This run uses the ASAP7 PDK with modified .lib files. The gates' delay, capacitance and power values were changed, so the results differ from those of the original ASAP7. The other PDK files (.lef, .gds, wire RC) are unchanged.

**src/rtl/mem_arb_pkg.sv**
```systemverilog
// Shared types and encodings for the two-master memory bus arbiter.
package mem_arb_pkg;

    typedef enum logic [1:0] {
        ST_IDLE,
        ST_SETUP,
        ST_STROBE,
        ST_HOLD
    } arb_state_t;

    localparam logic PORT_CPU = 1'b0;
    localparam logic PORT_DMA = 1'b1;

    localparam logic STROBE_ASSERT  = 1'b0;
    localparam logic STROBE_RELEASE = 1'b1;

    localparam logic ACK_PULSE = 1'b1;
    localparam logic ACK_IDLE  = 1'b0;

    function automatic logic other_port(input logic port);
        return ~port;
    endfunction

endpackage

```
**src/rtl/mem_arb_rr2.sv**
```systemverilog
// Two-way round-robin picker: masked requests, ties go to the port that
// was not granted last.
module mem_arb_rr2
    import mem_arb_pkg::*;
(
    input  logic [1:0] req,
    input  logic [1:0] mask,
    input  logic       last_grant,
    output logic       valid,
    output logic       winner
);

    logic [1:0] eligible;

    always_comb begin
        eligible = req & ~mask;
        valid    = |eligible;
        winner   = PORT_CPU;
        if (&eligible) begin
            winner = other_port(last_grant);
        end else if (eligible[PORT_DMA]) begin
            winner = PORT_DMA;
        end
    end

endmodule

```
**src/rtl/mem_bus_arbiter.sv**
```systemverilog
// Shares one strobe-driven memory bus between the CPU (port 0) and DMA
// (port 1), sequencing setup, strobe and hold for each access.
module mem_bus_arbiter
    import mem_arb_pkg::*;
#(
    parameter int AW            = 16,
    parameter int DW            = 8,
    parameter int STROBE_CYCLES = 1
) (
    input  logic          cpu_clk,
    input  logic          cpu_reset,
    input  logic          p0_req,
    input  logic          p0_we,
    input  logic [AW-1:0] p0_addr,
    input  logic [DW-1:0] p0_wdata,
    output logic          p0_ack,
    output logic [DW-1:0] p0_rdata,
    input  logic          p1_req,
    input  logic          p1_we,
    input  logic [AW-1:0] p1_addr,
    input  logic [DW-1:0] p1_wdata,
    output logic          p1_ack,
    output logic [DW-1:0] p1_rdata,
    output logic [AW-1:0] mem_addr,
    output logic [DW-1:0] mem_data_o,
    input  logic [DW-1:0] mem_data_i,
    output logic          mem_oe_n,
    output logic          mem_we_n
);

    localparam int CW = (STROBE_CYCLES > 1) ? $clog2(STROBE_CYCLES) : 1;
    localparam logic [CW-1:0] LAST_STROBE = CW'(STROBE_CYCLES - 1);

    arb_state_t    state_q, state_d;
    logic [CW-1:0] strobe_cnt;
    logic          last_grant;
    logic          grant;
    logic          we_q;
    logic          load;
    logic          read_done;
    logic [1:0]    arb_mask;
    logic          arb_valid;
    logic          arb_winner;
    logic          cur_req;
    logic          cur_we;
    logic [AW-1:0] cur_addr;

    // During HOLD the port being acknowledged is excluded from arbitration.
    always_comb begin
        arb_mask = 2'b00;
        if (state_q == ST_HOLD) begin
            arb_mask[grant] = 1'b1;
        end
    end

    mem_arb_rr2 u_rr2 (
        .req        ({p1_req, p0_req}),
        .mask       (arb_mask),
        .last_grant (last_grant),
        .valid      (arb_valid),
        .winner     (arb_winner)
    );

    always_comb begin
        state_d = state_q;
        load    = 1'b0;
        case (state_q)
            ST_IDLE: begin
                if (arb_valid) begin
                    state_d = ST_SETUP;
                    load    = 1'b1;
                end
            end
            ST_SETUP:  state_d = ST_STROBE;
            ST_STROBE: begin
                if (strobe_cnt == LAST_STROBE) begin
                    state_d = ST_HOLD;
                end
            end
            ST_HOLD: begin
                if (arb_valid) begin
                    state_d = ST_SETUP;
                    load    = 1'b1;
                end else begin
                    state_d = ST_IDLE;
                end
            end
            default: state_d = ST_IDLE;
        endcase
    end

    assign read_done = (state_q == ST_STROBE) && (state_d == ST_HOLD) && !we_q;

    always_ff @(posedge cpu_clk) begin
        if (cpu_reset) begin
            state_q    <= ST_IDLE;
            strobe_cnt <= '0;
        end else begin
            state_q    <= state_d;
            strobe_cnt <= (state_q == ST_STROBE) ? strobe_cnt + CW'(1) : '0;
        end
    end

    // Strobes and acks are registered from the next state so they line up
    // exactly with the STROBE and HOLD cycles.
    always_ff @(posedge cpu_clk) begin
        if (cpu_reset) begin
            last_grant <= PORT_DMA;
            grant      <= PORT_CPU;
            we_q       <= 1'b0;
            mem_addr   <= '0;
            mem_data_o <= '0;
            mem_oe_n   <= STROBE_RELEASE;
            mem_we_n   <= STROBE_RELEASE;
            p0_ack     <= ACK_IDLE;
            p1_ack     <= ACK_IDLE;
            p0_rdata   <= '0;
            p1_rdata   <= '0;
        end else begin
            mem_oe_n <= (state_d == ST_STROBE && !we_q) ? STROBE_ASSERT : STROBE_RELEASE;
            mem_we_n <= (state_d == ST_STROBE &&  we_q) ? STROBE_ASSERT : STROBE_RELEASE;
            p0_ack   <= (state_d == ST_HOLD && grant == PORT_CPU) ? ACK_PULSE : ACK_IDLE;
            p1_ack   <= (state_d == ST_HOLD && grant == PORT_DMA) ? ACK_PULSE : ACK_IDLE;

            if (load) begin
                grant      <= arb_winner;
                last_grant <= arb_winner;
                if (arb_winner == PORT_DMA) begin
                    mem_addr   <= p1_addr;
                    mem_data_o <= p1_wdata;
                    we_q       <= p1_we;
                end else begin
                    mem_addr   <= p0_addr;
                    mem_data_o <= p0_wdata;
                    we_q       <= p0_we;
                end
            end

            if (read_done) begin
                if (grant == PORT_DMA) begin
                    p1_rdata <= mem_data_i;
                end else begin
                    p0_rdata <= mem_data_i;
                end
            end
        end
    end

    assign cur_req  = (grant == PORT_DMA) ? p1_req  : p0_req;
    assign cur_we   = (grant == PORT_DMA) ? p1_we   : p0_we;
    assign cur_addr = (grant == PORT_DMA) ? p1_addr : p0_addr;

    // A granted master must keep its transaction steady until acknowledged;
    // the latched copy is what actually goes to memory.
    assert property (@(posedge cpu_clk) disable iff (cpu_reset)
        ((state_q == ST_SETUP || state_q == ST_STROBE) && cur_req)
            |-> (cur_addr == mem_addr && cur_we == we_q));

endmodule
```
**config.mk**
```make
export PLATFORM = asap7
export DESIGN_NAME = mem_bus_arbiter
export DESIGN_NICKNAME = d
export VERILOG_FILES = /design/src/rtl/mem_arb_pkg.sv /design/src/rtl/mem_arb_rr2.sv /design/src/rtl/mem_bus_arbiter.sv
export SDC_FILE = /design/constraint.sdc
export NUM_CORES = 1
export LEC_CHECK = 0
export ABC_AREA = 1
export BC_NLDM_LIB_FILES = /design/modified/asap7sc7p5t_AO_RVT_FF_nldm_211120.lib /design/modified/asap7sc7p5t_INVBUF_RVT_FF_nldm_220122.lib /design/modified/asap7sc7p5t_OA_RVT_FF_nldm_211120.lib /design/modified/asap7sc7p5t_SIMPLE_RVT_FF_nldm_211120.lib /design/modified/asap7sc7p5t_SEQ_RVT_FF_nldm_220123.lib
export BUFFER_PORTS_ARGS = -buffer_cell BUFx2_ASAP7_75t_R
export CELL_PAD_IN_SITES_DETAIL_PLACEMENT = 1
export CELL_PAD_IN_SITES_GLOBAL_PLACEMENT = 2
export CORE_ASPECT_RATIO = 0.8
export CORE_MARGIN = 1.2
export CORE_UTILIZATION = 32
export CORNER = BC
export DETAILED_ROUTE_END_ITERATION = 12
export GPL_TIMING_DRIVEN = 0
export PLACE_DENSITY_LB_ADDON = 0.1
export SLEW_MARGIN = 40
export SYNTH_ARGS = -nofsm -noshare
export SYNTH_HDL_FRONTEND = slang
export SYNTH_HIERARCHICAL = 1
export SYNTH_MINIMUM_KEEP_SIZE = 0
export SYNTH_SLANG_ARGS = --single-unit
```
**constraint.sdc**
```tcl
# times in ps, capacitances in fF
create_clock -name cpu_clk -period 389 [get_ports cpu_clk]
set_input_delay 0 -clock cpu_clk [delete_from_list [all_inputs] [get_ports cpu_clk]]
set_output_delay 0 -clock cpu_clk [all_outputs]
set_load 3 [all_outputs]
```
**asap7_excerpts/config.mk**
```make
# From asap7/config.mk (excerpt)
# The design's config.mk overrides what is set with ?=.
export DONT_USE_CELLS          = *x1p*_ASAP7* *xp*_ASAP7*
export DONT_USE_CELLS          += SDF* ICG*
export IO_PLACER_H             ?= M4
export IO_PLACER_V             ?= M5
export PLACE_DENSITY ?= 0.60
export MIN_ROUTING_LAYER       ?= M2
export MIN_CLK_ROUTING_LAYER   ?= M4
export MAX_ROUTING_LAYER       ?= M7
```
**asap7_excerpts/tech.lef**
```lef
# From asap7/lef/asap7_tech_1x_201209.lef (excerpt)
LAYER M1
  TYPE ROUTING ;
  DIRECTION VERTICAL ;
  PITCH 0.036 ;
  WIDTH 0.018 ;
END M1
LAYER M2
  TYPE ROUTING ;
  DIRECTION HORIZONTAL ;
  WIDTH 0.018 ;
  PITCH 0.045 0.036 ;
END M2
LAYER M3
  TYPE ROUTING ;
  DIRECTION VERTICAL ;
  PITCH 0.036 ;
  WIDTH 0.018 ;
END M3
LAYER M4
  TYPE ROUTING ;
  DIRECTION HORIZONTAL ;
  PITCH 0.048 ;
  WIDTH 0.024 ;
END M4
LAYER M5
  TYPE ROUTING ;
  DIRECTION VERTICAL ;
  PITCH 0.048 ;
  WIDTH 0.024 ;
END M5
LAYER M6
  TYPE ROUTING ;
  DIRECTION HORIZONTAL ;
  PITCH 0.064 ;
  WIDTH 0.032 ;
END M6
LAYER M7
  TYPE ROUTING ;
  DIRECTION VERTICAL ;
  PITCH 0.064 ;
  WIDTH 0.032 ;
  TYPE ROUTING ;
  DIRECTION VERTICAL ;
END M7
# From asap7/lef/asap7sc7p5t_28_R_1x_220121a.lef (excerpt)
SITE asap7sc7p5t
  CLASS CORE ;
  SIZE 0.054 BY 0.270 ;
END asap7sc7p5t
```
**asap7_excerpts/setRC.tcl**
```tcl
# From asap7/setRC.tcl (excerpt)
# Resistance in kohm and capacitance in fF, per um of wire. Final timing uses extracted values instead.
set_layer_rc -layer M2 -resistance 4.62311E-02 -capacitance 1.84542E-01
set_layer_rc -layer M3 -resistance 3.63251E-02 -capacitance 1.53955E-01
set_layer_rc -layer M4 -resistance 2.03083E-02 -capacitance 1.89434E-01
set_layer_rc -layer M5 -resistance 1.93005E-02 -capacitance 1.71593E-01
set_layer_rc -layer M6 -resistance 1.18619E-02 -capacitance 1.76146E-01
set_layer_rc -layer M7 -resistance 1.25311E-02 -capacitance 1.47030E-01
set_wire_rc -signal -resistance 3.23151E-02 -capacitance 1.73323E-01
set_wire_rc -clock -resistance 5.13971E-02 -capacitance 1.44549E-01
```
**asap7_excerpts/modified/cells.lib**
```liberty
/* Modified .lib (not the original ASAP7 values) */
/* An excerpt, not the whole library; the values are the modified ones that the flow read. It holds,
   for a selection of cell families, the type with the most total area after synthesis of run 1.
   Some cells of the worst setup path after synthesis of run 1 are included. Delay tables are given
   for some arcs of that path, cut to the rows and columns near its slews and loads. The other
   tables are samples, cut to their first index points. Units and nominal conditions, the same in
   each file, are given once. Everything else is left out. */
/* /design/modified/asap7sc7p5t_AO_RVT_FF_nldm_211120.lib (modified) */
library (asap7sc7p5t_AO_RVT_FF_nldm_211120) {
  delay_model : table_lookup;
  capacitive_load_unit (1,ff);
  leakage_power_unit : "1pW";
  time_unit : "1ps";
  voltage_unit : "1V";
  nom_voltage : 0.77;
  lu_table_template (delay_template_7x7_x1) {
    variable_1 : input_net_transition;
    variable_2 : total_output_net_capacitance;
  }
  power_lut_template (power_template_7x7_x1) {
    variable_1 : input_transition_time;
    variable_2 : total_output_net_capacitance;
  }
  cell (AOI21x1_ASAP7_75t_R) {
    area : 0.11664;
    leakage_power () {
      value : 104.222;
    }
    pin (Y) {
      direction : output;
      function : "(!A1 * !B) + (!A2 * !B)";
      timing () {
        related_pin : "A1";
        timing_sense : negative_unate;
        timing_type : combinational;
        cell_fall (delay_template_7x7_x1) {
          index_1 ("40, 80");
          index_2 ("0.72, 1.44, 2.88");
          values ( \
            "9.47787, 11.6409, 15.2589", \
            "11.8607, 14.6581, 19.2842" \
          );
        }
      }
      internal_power () {
        related_pin : "B";
        when : "(!A1 * !A2)";
        rise_power (power_template_7x7_x1) {
          index_1 ("5, 10");
          index_2 ("0.36, 0.72");
          values ( \
            "0.480704, 0.487781", \
            "0.472614, 0.476541" \
          );
        }
      }
    }
    pin (A1) {
      direction : input;
      capacitance : 1.37617;
    }
    pin (A2) {
      direction : input;
      capacitance : 1.20964;
    }
    pin (B) {
      direction : input;
      capacitance : 1.3782;
    }
  }
}
/* /design/modified/asap7sc7p5t_INVBUF_RVT_FF_nldm_220122.lib (modified) */
library (asap7sc7p5t_INVBUF_RVT_FF_nldm_211120) {
  lu_table_template (delay_template_7x7_x1) {
    variable_1 : input_net_transition;
    variable_2 : total_output_net_capacitance;
  }
  power_lut_template (power_template_7x7_x1) {
    variable_1 : input_transition_time;
    variable_2 : total_output_net_capacitance;
  }
  cell (BUFx2_ASAP7_75t_R) {
    area : 0.0729;
    pin (Y) {
      direction : output;
      function : "A";
      timing () {
        related_pin : "A";
        timing_sense : positive_unate;
        timing_type : combinational;
        cell_rise (delay_template_7x7_x1) {
          index_1 ("20, 40");
          index_2 ("2.88, 5.76, 11.52, 23.04");
          values ( \
            "26.9663, 32.6558, 43.4388, 64.6522", \
            "32.2258, 37.9341, 48.8199, 70.0427" \
          );
        }
      }
    }
    pin (A) {
      direction : input;
      capacitance : 0.698221;
    }
  }
  cell (BUFx3_ASAP7_75t_R) {
    area : 0.08748;
    leakage_power () {
      value : 203.525;
    }
    pin (Y) {
      direction : output;
      function : "A";
    }
    pin (A) {
      direction : input;
      capacitance : 0.839151;
    }
  }
  cell (INVx1_ASAP7_75t_R) {
    area : 0.04374;
    leakage_power () {
      value : 50.2289;
    }
    pin (Y) {
      direction : output;
      function : "!A";
      internal_power () {
        related_pin : "A";
        rise_power (power_template_7x7_x1) {
          index_1 ("5, 10");
          index_2 ("0.72, 1.44");
          values ( \
            "0.216998, 0.223488", \
            "0.208932, 0.212838" \
          );
        }
      }
    }
    pin (A) {
      direction : input;
      capacitance : 0.711065;
    }
  }
  cell (INVx2_ASAP7_75t_R) {
    area : 0.05832;
    pin (Y) {
      direction : output;
      function : "!A";
      timing () {
        related_pin : "A";
        timing_sense : negative_unate;
        timing_type : combinational;
        cell_rise (delay_template_7x7_x1) {
          index_1 ("20, 40");
          index_2 ("5.76, 11.52");
          values ( \
            "21.6993, 32.1524", \
            "28.9893, 41.5705" \
          );
        }
      }
    }
    pin (A) {
      direction : input;
      capacitance : 1.37327;
    }
  }
}
/* /design/modified/asap7sc7p5t_OA_RVT_FF_nldm_211120.lib (modified) */
library (asap7sc7p5t_OA_RVT_FF_nldm_211120) {
  lu_table_template (delay_template_7x7_x1) {
    variable_1 : input_net_transition;
    variable_2 : total_output_net_capacitance;
  }
  cell (OAI21x1_ASAP7_75t_R) {
    area : 0.11664;
    leakage_power () {
      value : 148.351;
    }
    pin (Y) {
      direction : output;
      function : "(!A1 * !A2) + (!B)";
      timing () {
        related_pin : "A1";
        timing_sense : negative_unate;
        timing_type : combinational;
        cell_rise (delay_template_7x7_x1) {
          index_1 ("5, 10, 20");
          index_2 ("0.72, 1.44, 2.88");
          values ( \
            "7.24289, 9.06304, 12.5846", \
            "8.67304, 10.4646, 13.997", \
            "11.0598, 13.2758, 17.0596" \
          );
        }
      }
    }
    pin (A1) {
      direction : input;
      capacitance : 1.46227;
    }
    pin (A2) {
      direction : input;
      capacitance : 1.27313;
    }
    pin (B) {
      direction : input;
      capacitance : 1.62709;
    }
  }
}
/* /design/modified/asap7sc7p5t_SIMPLE_RVT_FF_nldm_211120.lib (modified) */
library (asap7sc7p5t_SIMPLE_RVT_FF_nldm_250407) {
  lu_table_template (delay_template_7x7) {
    variable_1 : input_net_transition;
    variable_2 : total_output_net_capacitance;
  }
  cell (AND2x2_ASAP7_75t_R) {
    area : 0.08748;
    cell_leakage_power : 171.812;
    leakage_power () {
      value : 171.812;
    }
    pin (Y) {
      direction : output;
      function : "(A * B)";
    }
    pin (A) {
      direction : input;
      capacitance : 0.593803;
    }
    pin (B) {
      direction : input;
      capacitance : 0.605862;
    }
  }
  cell (AND3x1_ASAP7_75t_R) {
    area : 0.08748;
    pin (Y) {
      direction : output;
      function : "(A * B * C)";
      timing () {
        related_pin : "C";
        timing_sense : positive_unate;
        timing_type : combinational;
        cell_rise (delay_template_7x7) {
          index_1 ("40, 80, 160");
          index_2 ("0.72, 1.44");
          values ( \
            "25.0829, 28.328", \
            "28.3194, 31.6492", \
            "32.6919, 36.2574" \
          );
        }
      }
    }
    pin (A) {
      direction : input;
      capacitance : 0.685988;
    }
    pin (B) {
      direction : input;
      capacitance : 0.643069;
    }
    pin (C) {
      direction : input;
      capacitance : 0.677688;
    }
  }
  cell (NAND2x1_ASAP7_75t_R) {
    area : 0.08748;
    cell_leakage_power : 75.9437;
    leakage_power () {
      value : 75.9437;
    }
    pin (Y) {
      direction : output;
      function : "(!A) + (!B)";
    }
    pin (A) {
      direction : input;
      capacitance : 1.49978;
    }
    pin (B) {
      direction : input;
      capacitance : 1.50196;
    }
  }
  cell (NAND2x2_ASAP7_75t_R) {
    area : 0.1458;
    pin (Y) {
      direction : output;
      function : "(!A) + (!B)";
      timing () {
        related_pin : "B";
        timing_sense : negative_unate;
        timing_type : combinational;
        cell_rise (delay_template_7x7) {
          index_1 ("10, 20");
          index_2 ("2.88, 5.76");
          values ( \
            "11.6486, 16.2997", \
            "15.0392, 20.2049" \
          );
        }
      }
    }
    pin (A) {
      direction : input;
      capacitance : 2.91774;
    }
    pin (B) {
      direction : input;
      capacitance : 3.08825;
    }
  }
  cell (NOR2x1_ASAP7_75t_R) {
    area : 0.08748;
    cell_leakage_power : 54.13;
    leakage_power () {
      value : 54.13;
    }
    pin (Y) {
      direction : output;
      function : "(!A * !B)";
      timing () {
        related_pin : "A";
        timing_sense : negative_unate;
        timing_type : combinational;
        cell_rise (delay_template_7x7) {
          index_1 ("5, 10, 20");
          index_2 ("0.72, 1.44, 2.88");
          values ( \
            "9.67885, 12.3736, 17.6442", \
            "11.4174, 14.1981, 19.4951", \
            "13.6572, 16.9726, 22.8584" \
          );
        }
      }
    }
    pin (A) {
      direction : input;
      capacitance : 1.42717;
    }
    pin (B) {
      direction : input;
      capacitance : 1.44649;
    }
  }
  cell (XNOR2x2_ASAP7_75t_R) {
    area : 0.16038;
    cell_leakage_power : 188.325;
    leakage_power () {
      value : 188.325;
    }
    pin (Y) {
      direction : output;
      function : "(A * B) + (!A * !B)";
      timing () {
        related_pin : "A";
        timing_sense : non_unate;
        timing_type : combinational;
        cell_rise (delay_template_7x7) {
          index_1 ("5, 10, 20");
          index_2 ("1.44, 2.88");
          values ( \
            "20.5279, 22.7727", \
            "21.6718, 23.9219", \
            "23.6738, 25.921" \
          );
        }
      }
    }
    pin (A) {
      direction : input;
      capacitance : 1.33116;
    }
    pin (B) {
      direction : input;
      capacitance : 1.24764;
    }
  }
}
/* /design/modified/asap7sc7p5t_SEQ_RVT_FF_nldm_220123.lib (modified) */
library (asap7sc7p5t_SEQ_RVT_FF_nldm_220123) {
  lu_table_template (delay_template_7x7) {
    variable_1 : input_net_transition;
    variable_2 : total_output_net_capacitance;
  }
  power_lut_template (passive_power_template_7x1) {
    variable_1 : input_transition_time;
  }
  cell (DFFHQNx1_ASAP7_75t_R) {
    area : 0.2916;
    leakage_power () {
      value : 218.512;
    }
    pin (QN) {
      direction : output;
      function : "IQN";
      timing () {
        related_pin : "CLK";
        timing_sense : non_unate;
        timing_type : rising_edge;
        cell_fall (delay_template_7x7) {
          index_1 ("5, 10");
          index_2 ("2.88, 5.76");
          values ( \
            "46.969, 56.9808", \
            "48.6973, 58.708" \
          );
        }
      }
    }
    pin (CLK) {
      direction : input;
      capacitance : 0.662953;
      internal_power () {
        when : "(!D * !QN)";
        fall_power (passive_power_template_7x1) {
          index_1 ("5, 10");
          values ( \
            "1.35039, 1.33949" \
          );
        }
      }
    }
    pin (D) {
      direction : input;
      capacitance : 0.789114;
    }
    ff (IQN,IQNN) {
      clocked_on : "CLK";
      next_state : "!D";
    }
  }
}
```
# results with the modified .lib
==> Use of the excerpt's cells after synthesis of run 1 <==
{ "synth_cell_usage": {"columns": ["cell", "n", "total_area_um2"], "rows": [
  ["DFFHQNx1", 50, 14.580],
  ["AOI21x1", 69, 8.048],
  ["INVx1", 58, 2.537],
  ["AND2x2", 27, 2.362],
  ["NAND2x1", 10, 0.875],
  ["BUFx3", 8, 0.700],
  ["BUFx2", 8, 0.583],
  ["AND3x1", 6, 0.525],
  ["NAND2x2", 3, 0.437],
  ["NOR2x1", 3, 0.262],
  ["INVx2", 4, 0.233],
  ["XNOR2x2", 1, 0.160],
  ["OAI21x1", 1, 0.117],
  ["types not in the excerpt (8)", 51, 7.582],
  ["all cells", 299, 39.002]
]} }

==> Worst setup path after synthesis of run 1, arc by arc <==
OpenSTA, ideal clock, no wires.
{ "synth_path_start": {"kind": "register to register", "launch_clk_at_ps": 0.0} }
{ "synth_arcs": {"columns": ["cell", "pins", "edges", "in_slew_ps", "fanout", "output_load_fF", "arc_delay_ps"], "rows": [
  ["DFFHQNx1", "CLK->QN", "rise->fall", 0.0, 3, 3.27, 46.6],
  ["INVx1", "A->Y", "fall->rise", 30.0, 3, 2.02, 21.4],
  ["BUFx2", "A->Y", "rise->rise", 26.5, 10, 11.51, 45.2],
  ["AND3x1", "C->Y", "rise->rise", 51.5, 1, 1.37, 29.0],
  ["INVx2", "A->Y", "rise->fall", 16.4, 1, 3.09, 12.8],
  ["NAND2x2", "B->Y", "fall->rise", 15.6, 2, 3.00, 13.8],
  ["AOI21x1", "B->Y", "rise->fall", 16.1, 1, 0.84, 6.2],
  ["BUFx3", "A->Y", "fall->fall", 9.3, 10, 6.84, 26.1],
  ["INVx2", "A->Y", "fall->rise", 20.1, 7, 8.19, 26.2],
  ["BUFx2", "A->Y", "rise->rise", 37.9, 10, 13.58, 52.0],
  ["AOI21x1", "A1->Y", "rise->fall", 60.2, 1, 1.21, 12.4],
  ["AOI21x1", "A2->Y", "fall->rise", 15.6, 1, 0.79, 7.9]
]} }
{ "synth_path_end": {"arrival_time_ps": 299.5, "required_time_ps": 371.7, "setup_slack_ps": 72.2} }

# results with the modified .lib
==> results of run 1 <==
[worst reg2reg max path: cells and delay by family, from the launching register on]
| family | cells | stage delay (ps) |
|---|---|---|
| buf+inv | 8 | 235 |
| simple gates | 2 | 45 |
| flops | 1 | 57 |
| compound gates | 3 | 29 |
[layer usage]
layer,vias to the layer above,global-route usage (%)
M4,67,2.944
M7,-,0
M5,0,2.515
M1,1529,-
M3,158,13.47
M6,0,0
M2,1852,14.01
[report_power, final]
part	total, mW	switching, mW	internal [mW]
combinational	0.816	0.406	0.410
clock	0.133	0.0766	0.0562
sequential	0.652	0.0459	0.606
[synthesized netlist by cell type]
library cell and count:
NAND3x1 2, AO21x1 27, INVx8 1, BUFx3 8, INVx2 4, AOI21x1 69
BUFx4f 1, AO211x2 1, BUFx12f 2, NAND2x1 10, AND3x1 6, INVx1 58
XNOR2x2 1, BUFx2 8, NOR2x2 1, NAND2x2 3, AND2x2 27, AO31x2 16
NOR2x1 3, OAI21x1 1, DFFHQNx1 50
[worst max path at each step]
stage / start / endpoint / slack, ps / cells past startpoint
after floorplan: state_q[1] / mem_addr[0] / 72 / 11
after global routing: state_q[1] / mem_data_o[7] / 3 / 13
after global placement: state_q[1] / we_q / 42 / 11
after CTS: state_q[1] / mem_addr[4] / 6 / 13
final: state_q[1] / mem_addr[3] / 18 / 13
after detailed placement: state_q[1] / we_q / 42 / 11
[stage by stage]
step / util [%] / hold WS (ps) / setup WS [ps]
final: 52.35 / 1.732 / 17.56
after global placement: 40.86 / 18.43 / 42.08
after floorplan: - / 0.7482 / 72.17
after global routing: 52.35 / 2.364 / 3.335
after detailed placement: 40.86 / 18.66 / 41.55
after CTS: 47.69 / -43.82 / 6.338
[sequential cells by signal, summed over array words and instances, names as in the netlist]
register and flops:
last_grant 1, we_q 1, p0_rdata 8, strobe_cnt 1, p0_ack 1, p1_rdata 8
mem_addr 16, state_q 2, mem_we_n 1, mem_oe_n 1, mem_data_o 8, p1_ack 1
grant 1
[cell families after synthesis]
logic type / after synthesis / share of synthesized area, %
flops: 50 / 37.38
buf+inv: 82 / 12.41
xor+xnor: 1 / 0.4112
simple gates: 52 / 12.64
compound gates: 114 / 37.16
[final cells by class]
class / instances / area, sq um / area share [%]
Timing Repair Buffer: 281 / 20.48 / 32.84
Multi-Input combinational cell: 167 / 19.58 / 31.39
Sequential cell: 50 / 14.58 / 23.38
Inverter: 63 / 2.916 / 4.675
Tap cell: 72 / 2.100 / 3.366
Buffer: 19 / 1.939 / 3.109
Clock buffer: 7 / 0.6998 / 1.122
Clock inverter: 1 / 0.07290 / 0.1169
[what timing repair did]
| action | CTS | global route |
|---|---|---|
| endpoints found under the setup margin | 0 | 3 |
| hold endpoints to repair | 49 | 43 |
| gates resized for setup | 0 | 1 |
| setup buffers | 0 | 0 |
| hold buffers | 101 | 76 |
==> metrics.md, run 1 <==
| Metric | Value |
|---|---|
| Routed vias/inst | 5.464 |
| CP required | 448 ps |
| Hold path depth | 6 |
| Pwr Density | 25670 nW/um^2 |
| Routed len/inst | 1.624 um |
| Die X | 14.74 um |
| Worst hold endpoint | p1_rdata[6] |
| Reg-to-reg slack, setup | 18 ps |
| Share of cells above drive strength 1 | 61.56% |
| Total track usage | 6.735% |
| Reg-to-reg startpoint | state_q[1] |
| Dpl cells | 475 |
| Top layer in use | M5 |
| Area delta synth->final | 59.92% |
| Crit. End Element | flop |
| Rel. slew slack | 75.91% |
| Final nets | 649 |
| Final setup violation count | 0 |
| Pre-antenna DRT Iters | 3 |
| Total Power | 1.601 mW |
| Hold Crit Class | input pin to flop |
| First-pass GRT wire length | 1.546 mm |
| Mapped cell area | 39.00 sq um |
| Port bufs | 104 |
| Number of buffers created by CTS | 5 |
| Post-route minimum period | 371.4 ps |
| Max-Cap Viols | 0 |
| Drc violations | 0 |
| Core Area | 119.1 sq um |
| CP Data Arrival Time | 430 ps |
| Leak Pwr | 51.54 nW |
| Die ar. | 180.9 sq um |
| Syn_area_per_cell | 0.1304 sq um |
| Max stage delay on crit path | 57 ps |
| Dpl cell area | 48.68 sq um |
| Wirelength, routed | 1.072 mm |
| Tcrit/Tclk final | 95.49% |
| Clk_skew | 3.559 ps |
| H-tree depth | 2 |
| Post-route cell area | 62.37 sq um |
| Vias | 3606 |
| Seq/Total Area, Yosys | 37.38% |
| Post-synthesis cell count | 299 |
| Final Slew Violations | 0 |
| Chip Height | 12.27 um |
| Largest net degree at the start of global routing | 15 |
| Most frequent cells in the layout | BUFx2, AOI21x1, INVx1 |
| Detailed placement HPWL | 707.8 um |
| Pin slew with the least headroom to its limit | 77.09 ps |
| M2 wire length | 415 um |
| IO Pins | 106 |
| Initial core utilization | 32.73% |
| Synth area leaders | DFFHQNx1, AOI21x1, AO31x2 |
| Mapped Nets | 361 |
| Slowest stage cell, crit path | DFFHQNx1 |
| WP buf/inv | 8 |
| FF-to-FF path depth | 13 |
| Status | completed |
| Worst VDD drop | 5.385 mV |
| Final Hold Fails | 0 |
| FF-to-FF End | mem_addr[3] |
| Total grt overflow | 0 |
| Non-filler cells, final | 660 |
| Cell taking the most area after synthesis | DFFHQNx1 |
| Commonest non-fill, non-tap cell in the layout | BUFx2 |
| Iter 0 DRT Violations | 25 |
| Critical Path, Cell by Cell | INVx1, BUFx2, AND3x1, INVx2, NAND2x2, AOI21x1, BUFx3, INVx2, BUFx3, AOI21x1, BUFx2, AOI21x1, BUFx2 |
| Vias in the first global route | 3482 |
| Gp weighted congestion | 0.5182 |
| Peak fanout along the critical path | 10 |
| Setup TNS | 0 ps |
| Clk buf depth | 2 |
| Synth top area share | 37.38% |
| Top Family by Delay on Critical Path | buffers and inverters |
| Root Buffer | BUFx4 |
| DR WL M4 | 76 um |
| Worst-Skew Late Latency | 65 ps |
| Diodes inserted | 0 |
| Crit start category | flop |
| FF+latch count, synth | 50 |
| CTS clock-pin slew for the worst setup and hold paths | 33 ps |
| Fmax | 2.692 GHz |
| Routed Antenna Nets | 0 |
| M3 WL post-DR | 517 um |
| CTS tree | built |
| Synth unique cells | 21 |
| Yosys warning total | 33 |
| Unrepaired setup endpoints after global routing | no |
| CTS Sinks | 50 |
| Num rows | 36 |
| # fillers | 950 |
| Crit Path Class | flop to flop |
| HP Start | mem_data_i[6] |
(Power assumes the default switching activity.)
==> run 2, diff against run 1 <==
--- a/config.mk
+++ b/config.mk
@@ -5,17 +5,15 @@
 export SDC_FILE = /design/constraint.sdc
 export NUM_CORES = 1
 export LEC_CHECK = 0
-export ABC_AREA = 1
 export BC_NLDM_LIB_FILES = /design/modified/asap7sc7p5t_AO_RVT_FF_nldm_211120.lib /design/modified/asap7sc7p5t_INVBUF_RVT_FF_nldm_220122.lib /design/modified/asap7sc7p5t_OA_RVT_FF_nldm_211120.lib /design/modified/asap7sc7p5t_SIMPLE_RVT_FF_nldm_211120.lib /design/modified/asap7sc7p5t_SEQ_RVT_FF_nldm_220123.lib
 export BUFFER_PORTS_ARGS = -buffer_cell BUFx2_ASAP7_75t_R
 export CELL_PAD_IN_SITES_DETAIL_PLACEMENT = 1
 export CELL_PAD_IN_SITES_GLOBAL_PLACEMENT = 2
 export CORE_ASPECT_RATIO = 0.8
-export CORE_MARGIN = 1.2
-export CORE_UTILIZATION = 32
+export CORE_MARGIN = 2
+export CORE_UTILIZATION = 30
 export CORNER = BC
 export DETAILED_ROUTE_END_ITERATION = 12
-export GPL_TIMING_DRIVEN = 0
 export PLACE_DENSITY_LB_ADDON = 0.1
 export SLEW_MARGIN = 40
 export SYNTH_ARGS = -nofsm -noshare
# results with the modified .lib
==> metrics.md, run 2 <==
| Metric | Value |
|---|---|
| Clk_skew | 3.511 ps (-0.04730 ps) |
| Top Family by Delay on Critical Path | buffers and inverters |
| Num rows | 35 (-2.8%) |
| Reg area | 14.58 sq um (unchanged) |
| Wirelength, routed | 1.098 mm (+2.4%) |
| Most used cell, CP | INVx1 |
| CTS Sinks | 50 (unchanged) |
| Post-route cell area | 54.54 sq um (-13%) |
| Core Area | 113.8 sq um (-4.5%) |
| Routed vias/inst | 5.869 (+7.4%) |
| WP depth | 11 (-2) |
| Die ar. | 221.3 sq um (+22%) |
| Final core utilization | 47.93% (-4.4 points) |
| # fillers | 877 (-7.7%) |
| Synth unique cells | 23 (+9.5%) |
| Commonest non-fill, non-tap cell in the layout | BUFx2 |
| Status | completed |
| Root Buffer | BUFx4 |
| Reg-to-reg slack, setup | 43 ps (+26 ps) |
| Diodes inserted | 0 (unchanged) |
| Max stage delay on crit path | 81 ps (+24 ps) |
| Max-Cap Viols | 0 (unchanged) |
| Worst hold margin | 1.337 ps (-0.3952 ps) |
| H-tree depth | 2 (unchanged) |
| Worst Setup EP | mem_addr[4] |
| Vias in the first global route | 3325 (-4.5%) |
| Syn_area_per_cell | 0.1241 sq um (-4.9%) |
| Routed Antenna Nets | 0 (unchanged) |
| Power share of the sequential group | 40.8% (about the same) |
| Seq/Total Area, Yosys | 41.22% (+3.8 points) |
| Worst-Skew Late Latency | 64 ps (about the same) |
| CP required | 455 ps (+7 ps) |
| Crit Path Class | flop to flop |
| Leak Pwr | 48.93 nW (-5.1%) |
| Top FF cell, synth | DFFHQNx1 |
| Iter 0 DRT Violations | 43 (+72%) |
| Hold Crit Class | input pin to flop |
| Largest register FFs | 16 (unchanged) |
| CTS tree | built |
| Critical Path, Cell by Cell | INVx1, AND3x1, INVx1, AND2x2, AOI21x1, INVx1, BUFx6f, AO21x1, BUFx2, OA211x2, BUFx2 |
| First-pass GRT wire length | 1.689 mm (+9.2%) |
| Dpl cell area | 43.78 sq um (-10%) |
| Switching Power | 0.4544 mW (-14%) |
| Fmax | 2.891 GHz (+7.4%) |
| Cts repair resizes | 0 (unchanged) |
| Cell taking the most area after synthesis | DFFHQNx1 |
| Crit start category | flop |
| IO Pins | 106 (unchanged) |
| Port bufs | 105 (+0.96%) |
| Final Slew Violations | 0 (unchanged) |
| Area delta synth->final | 54.20% |
| Biggest register | mem_addr |
| Post-route worst setup slack | 43.09 ps (+25.54 ps) |
| Initial core utilization | 31.08% (-1.7 points) |
| Setup TNS | 0 ps (unchanged) |
| Post-route minimum period | 345.9 ps (-25.54 ps) |
| Drc violations | 0 (unchanged) |
| Gp weighted congestion | 0.5204 (+0.42%) |
| Reg-to-reg startpoint | state_q[1] |
| Post-synthesis async set-or-reset flop share | 0% (unchanged) |
| Chip Height | 13.71 um (+12%) |
| Vias | 3451 (-4.3%) |
| Rel. slew slack | 56.09% (-20 points) |
| Tcrit/Tclk final | 88.92% (-6.6 points) |
| Most frequent cell after synthesis | INVx1 |
| Total grt overflow | 0 (unchanged) |
| Most frequent cells in the layout | BUFx2, INVx1, AO21x1 |
| Post-CTS Setup Bufs | 0 (unchanged) |
| Final Hold Fails | 0 (unchanged) |
| Hold_buf cts | 104 (+3.0%) |
| Detailed placement HPWL | 772.2 um (+9.1%) |
| Crit. End Element | flop |
| Total track usage | 5.876% (-0.86 points) |
| Footprint of the multi-input gates | 16.65 sq um (-15%) |
| FF-to-FF End | mem_addr[4] |
| Pre-antenna DRT Iters | 2 (-1) |
| Unrepaired setup endpoints after global routing | no |
| Final setup violation count | 0 (unchanged) |
| Yosys warning total | 33 (unchanged) |
| M2 wire length | 424 um (+2.2%) |
| Routed len/inst | 1.867 um (+15%) |
| Synth area leaders | DFFHQNx1, AO21x1, OA211x2 |
| Hold path depth | 4 (-2) |
| Worst VDD drop | 4.907 mV (-8.9%) |
| CP Data Arrival Time | 412 ps (-18 ps) |
| Largest net degree at the start of global routing | 31 (+16) |
| Mapped cell area | 35.37 sq um (-9.3%) |
| Pin slew with the least headroom to its limit | 140.5 ps (+63.43 ps) |
| Pwr Density | 29110 nW/um^2 (+13%) |
| Peak fanout along the critical path | 18 (+8) |
| Number of buffers created by CTS | 5 (unchanged) |
| WP buf/inv | 6 (-2) |
| FF+latch count, synth | 50 (unchanged) |
| Post-synth top cells | INVx1, AO21x1, DFFHQNx1 |
| M3 WL post-DR | 492 um (-4.8%) |
| Mapped Nets | 347 (-3.9%) |
| Crit path from | state_q[1] |
| Internal power | 1.134 mW (+5.7%) |
| Switch share | 28.62% (-4.4 points) |
| DR WL M4 | 119 um (+57%) |
| Synth top area share | 41.22% (+3.8 points) |
| Slowest stage cell, crit path | DFFHQNx1 |
| Post-synthesis cell count | 285 (-4.7%) |
| Final nets | 579 (-11%) |
| Share of cells above drive strength 1 | 62.55% (+0.98 points) |
| Place WS | 63.64 ps (+22.08 ps) |
| FF-to-FF path depth | 11 (-2) |
| Clk buf depth | 2 (unchanged) |
| CTS clock-pin slew for the worst setup and hold paths | 33 ps (about the same) |
| Clock Power Share | 8.3% (about the same) |
| Die X | 16.14 um (+9.5%) |
| Gate power share | 50.9% (about the same) |
-- run 2: routing by layer --
layer / vias up / global-route usage (%) / part of all wire (%)
M2: 1793 / 11.79 / 39
M5: 0 / 2.567 / 5.6
M4: 59 / 3.543 / 11
M7: - / 0 / 0
M3: 168 / 10.99 / 45
M6: 0 / 0 / 0
M1: 1431 / - / -
-- run 2: metrics by stage --
step,power (mW),cells
floorplan,1.234,285
global route,1.637,588
CTS,1.565,555
global placement,1.350,443
detailed placement,1.353,443
finish,1.588,588
-- run 2: kinds of logic after synthesis --
| kind of cell | synth area share [%] |
|---|---|
| simple gates | 15.91 |
| buf+inv | 11.71 |
| flops | 41.22 |
| xor+xnor | 0.4534 |
| compound gates | 30.71 |
-- run 2: final cells by class --
type	instances	share of cell area, %
Clock inverter	1	0.1337
Clock buffer	7	1.283
Sequential cell	50	26.73
Tap cell	70	3.742
Inverter	54	4.330
Timing Repair Buffer	247	33.25
Multi-Input combinational cell	159	30.53
-- run 2: how the worst min path moves through the flow --
stage	startpoint	to	slack [ps]
2_1_floorplan	cpu_reset	state_q[1]	-2
3_3_place_gp	mem_data_i[5]	p1_rdata[5]	30
3_5_place_dp	mem_data_i[7]	p1_rdata[7]	29
4_1_cts	p0_addr[11]	mem_addr[11]	-36
5_1_grt	mem_data_i[2]	p0_rdata[2]	2
6_report	mem_data_i[2]	p0_rdata[2]	1
-- run 2: tightest hold or removal path, delay by kind of cell --
kind / cells / cell delay [ps]
buffers and inverters: 2 / 33
AO/OA/AOI/OAI: 1 / 16
AND/OR/NAND/NOR: 1 / 17
-- run 2: power by group through the flow --
stage,logic [mW],registers [mW],clock network [mW]
final,0.808,0.649,0.132
after floorplan,0.576,0.658,0
after CTS,0.783,0.649,0.133
after detailed placement,0.688,0.665,0
after global routing,0.846,0.653,0.138
after global placement,0.686,0.664,0
==> run 3, diff against run 2 <==
--- a/config.mk
+++ b/config.mk
@@ -9,7 +9,7 @@
 export BUFFER_PORTS_ARGS = -buffer_cell BUFx2_ASAP7_75t_R
 export CELL_PAD_IN_SITES_DETAIL_PLACEMENT = 1
 export CELL_PAD_IN_SITES_GLOBAL_PLACEMENT = 2
-export CORE_ASPECT_RATIO = 0.8
+export CORE_ASPECT_RATIO = 1.75
 export CORE_MARGIN = 2
 export CORE_UTILIZATION = 30
 export CORNER = BC
# results with the modified .lib
==> metrics.md, run 3 (same netlist as run 2, synthesis figures left out) <==
| Metric | Value |
|---|---|
| Port bufs | 105 (unchanged) |
| Worst VDD drop | 5.057 mV (+3.1%) |
| Switch share | 28.76% (+0.14 points) |
| CP Data Arrival Time | 405 ps (-6 ps) |
| Total grt overflow | 0 (unchanged) |
| Pin slew with the least headroom to its limit | 133.0 ps (-7.554 ps) |
| Chip Height | 18.36 um (+34%) |
| Largest net degree at the start of global routing | 31 (unchanged) |
| Clk buf depth | 2 (unchanged) |
| Wirelength, routed | 1.094 mm (-0.36%) |
| Final Hold Fails | 0 (unchanged) |
| Routed len/inst | 1.756 um (-6.0%) |
| Post-route worst setup slack | 39.94 ps (-3.151 ps) |
| Largest register FFs | 16 (unchanged) |
| Most frequent cells in the layout | BUFx2, INVx1, AO21x1 |
| Die X | 12.21 um (-24%) |
| Status | completed |
| CP required | 445 ps (-10 ps) |
| Power share of the sequential group | 41.0% (+0.2 points) |
| Iter 0 DRT Violations | 75 (+74%) |
| Detailed placement HPWL | 772.3 um (about the same) |
| Final setup violation count | 0 (unchanged) |
| Root Buffer | BUFx4 |
| Clock Power Share | 8.4% (about the same) |
| Pre-antenna DRT Iters | 4 (+2) |
| Crit Path Class | flop to flop |
| CTS clock-pin slew for the worst setup and hold paths | 33 ps (about the same) |
| Gate power share | 50.5% (-0.4 points) |
| Initial core utilization | 30.90% (-0.19 points) |
| CTS tree | built |
| Commonest non-fill, non-tap cell in the layout | BUFx2 |
| IO Pins | 106 (unchanged) |
| Core Area | 114.5 sq um (+0.60%) |
| # fillers | 894 (+1.9%) |
| Worst-Skew Late Latency | 65 ps (about the same) |
| Area delta synth->final | 57.13% |
| Diodes inserted | 0 (unchanged) |
| Total track usage | 5.721% (-0.16 points) |
| Vias in the first global route | 3452 (+3.8%) |
| Pwr Density | 28570 nW/um^2 (-1.9%) |
| Biggest register | mem_addr |
| Unrepaired setup endpoints after global routing | no |
| Gp weighted congestion | 0.5567 (+7.0%) |
| Number of buffers created by CTS | 5 (unchanged) |
| CTS Sinks | 50 (unchanged) |
| Place WS | 63.34 ps (-0.2949 ps) |
| Final nets | 580 (+0.17%) |
| Crit start category | flop |
| Final Slew Violations | 0 (unchanged) |
| Cts repair resizes | 0 (unchanged) |
| Drc violations | 0 (unchanged) |
| First-pass GRT wire length | 1.667 mm (-1.3%) |
| Max-Cap Viols | 0 (unchanged) |
| Peak fanout along the critical path | 29 (+11) |
| Rel. slew slack | 58.45% (+2.4 points) |
| Num rows | 52 (+49%) |
| H-tree depth | 2 (unchanged) |
| Switching Power | 0.4566 mW (+0.49%) |
| Setup TNS | 0 ps (unchanged) |
| Routed vias/inst | 5.498 (-6.3%) |
| Leak Pwr | 48.93 nW (about the same) |
| Die ar. | 224.2 sq um (+1.3%) |
| Tcrit/Tclk final | 89.73% (+0.81 points) |
| Hold Crit Class | input pin to flop |
| Internal power | 1.131 mW (-0.22%) |
| Routed Antenna Nets | 0 (unchanged) |
| Vias | 3425 (-0.75%) |
| Clk_skew | 3.488 ps (-0.02328 ps) |
| Share of cells above drive strength 1 | 62.62% (+0.072 points) |
| Fmax | 2.865 GHz (-0.90%) |
| Crit. End Element | flop |
| Post-route minimum period | 349.1 ps (+3.151 ps) |
[run 3: cell types whose count changed in the layout (fill, tap and decap cells not counted), sizes merged]
cell	change
INV	+1
[run 3: final timing paths]
check,slack (ps),depth (start not counted),end,from
setup reg to reg,40,8,mem_addr[15],state_q[1]
setup / recovery,40,8,mem_addr[15],state_q[1]
hold / removal,2,4,p0_rdata[4],mem_data_i[4]
hold reg to reg,55,1,mem_we_n,we_q
[run 3: power groups by stage]
stage	combinational [mW]	clock [mW]	sequential (mW)
6_report	0.802	0.134	0.652
5_1_grt	0.837	0.141	0.657
4_1_cts	0.777	0.137	0.652
3_5_place_dp	0.680	0	0.669
3_3_place_gp	0.679	0	0.668
2_1_floorplan	0.576	0	0.658
[run 3: metrics by stage]
| stage | hold WS (ps) | std cells | instance area [sq um] | power (mW) | utilization (%) |
|---|---|---|---|---|---|
| 2_1_floorplan | -1.778 | 285 | 35.37 | 1.234 | - |
| 3_3_place_gp | 29.80 | 477 | 44.72 | 1.347 | 39.06 |
| 3_5_place_dp | 29.92 | 477 | 44.72 | 1.349 | 39.06 |
| 4_1_cts | -37.48 | 589 | 53.10 | 1.565 | 46.38 |
| 5_1_grt | 1.268 | 623 | 55.58 | 1.634 | 48.55 |
| 6_report | 2.186 | 623 | 55.58 | 1.588 | 48.55 |
[run 3: what timing repair did]
item	4_1_cts	5_1_grt
setup buffers	0	0
hold buffers	104	34
hold endpoints to repair	44	21
[run 3: cell type report]
cell class	instances	area, sq um	area share (%)
Timing Repair Buffer	248	18.15	32.66
Multi-Input combinational cell	159	16.65	29.96
Sequential cell	50	14.58	26.23
Tap cell	104	3.033	5.456
Inverter	54	2.362	4.250
Clock buffer	6	0.6269	1.128
Clock inverter	2	0.1750	0.3148
[run 3: worst max-delay path, cell delays in order (launching register included)]
cell and delay [ps]:
DFFHQNx1 82, INVx1 39, AND3x1 26, INVx1 8
AND2x2 21, AO21x2 37, NAND2x2 63, OA211x2 33
BUFx2 19
[run 3: routing by layer]
layer,vias to the layer above,GRT usage [%],routed length [um]
M4,61,3.306,107
M2,1784,9.564,347
M1,1433,-,-
M6,0,0,0
M3,147,12.67,576
M7,-,0,0
M5,0,2.207,63
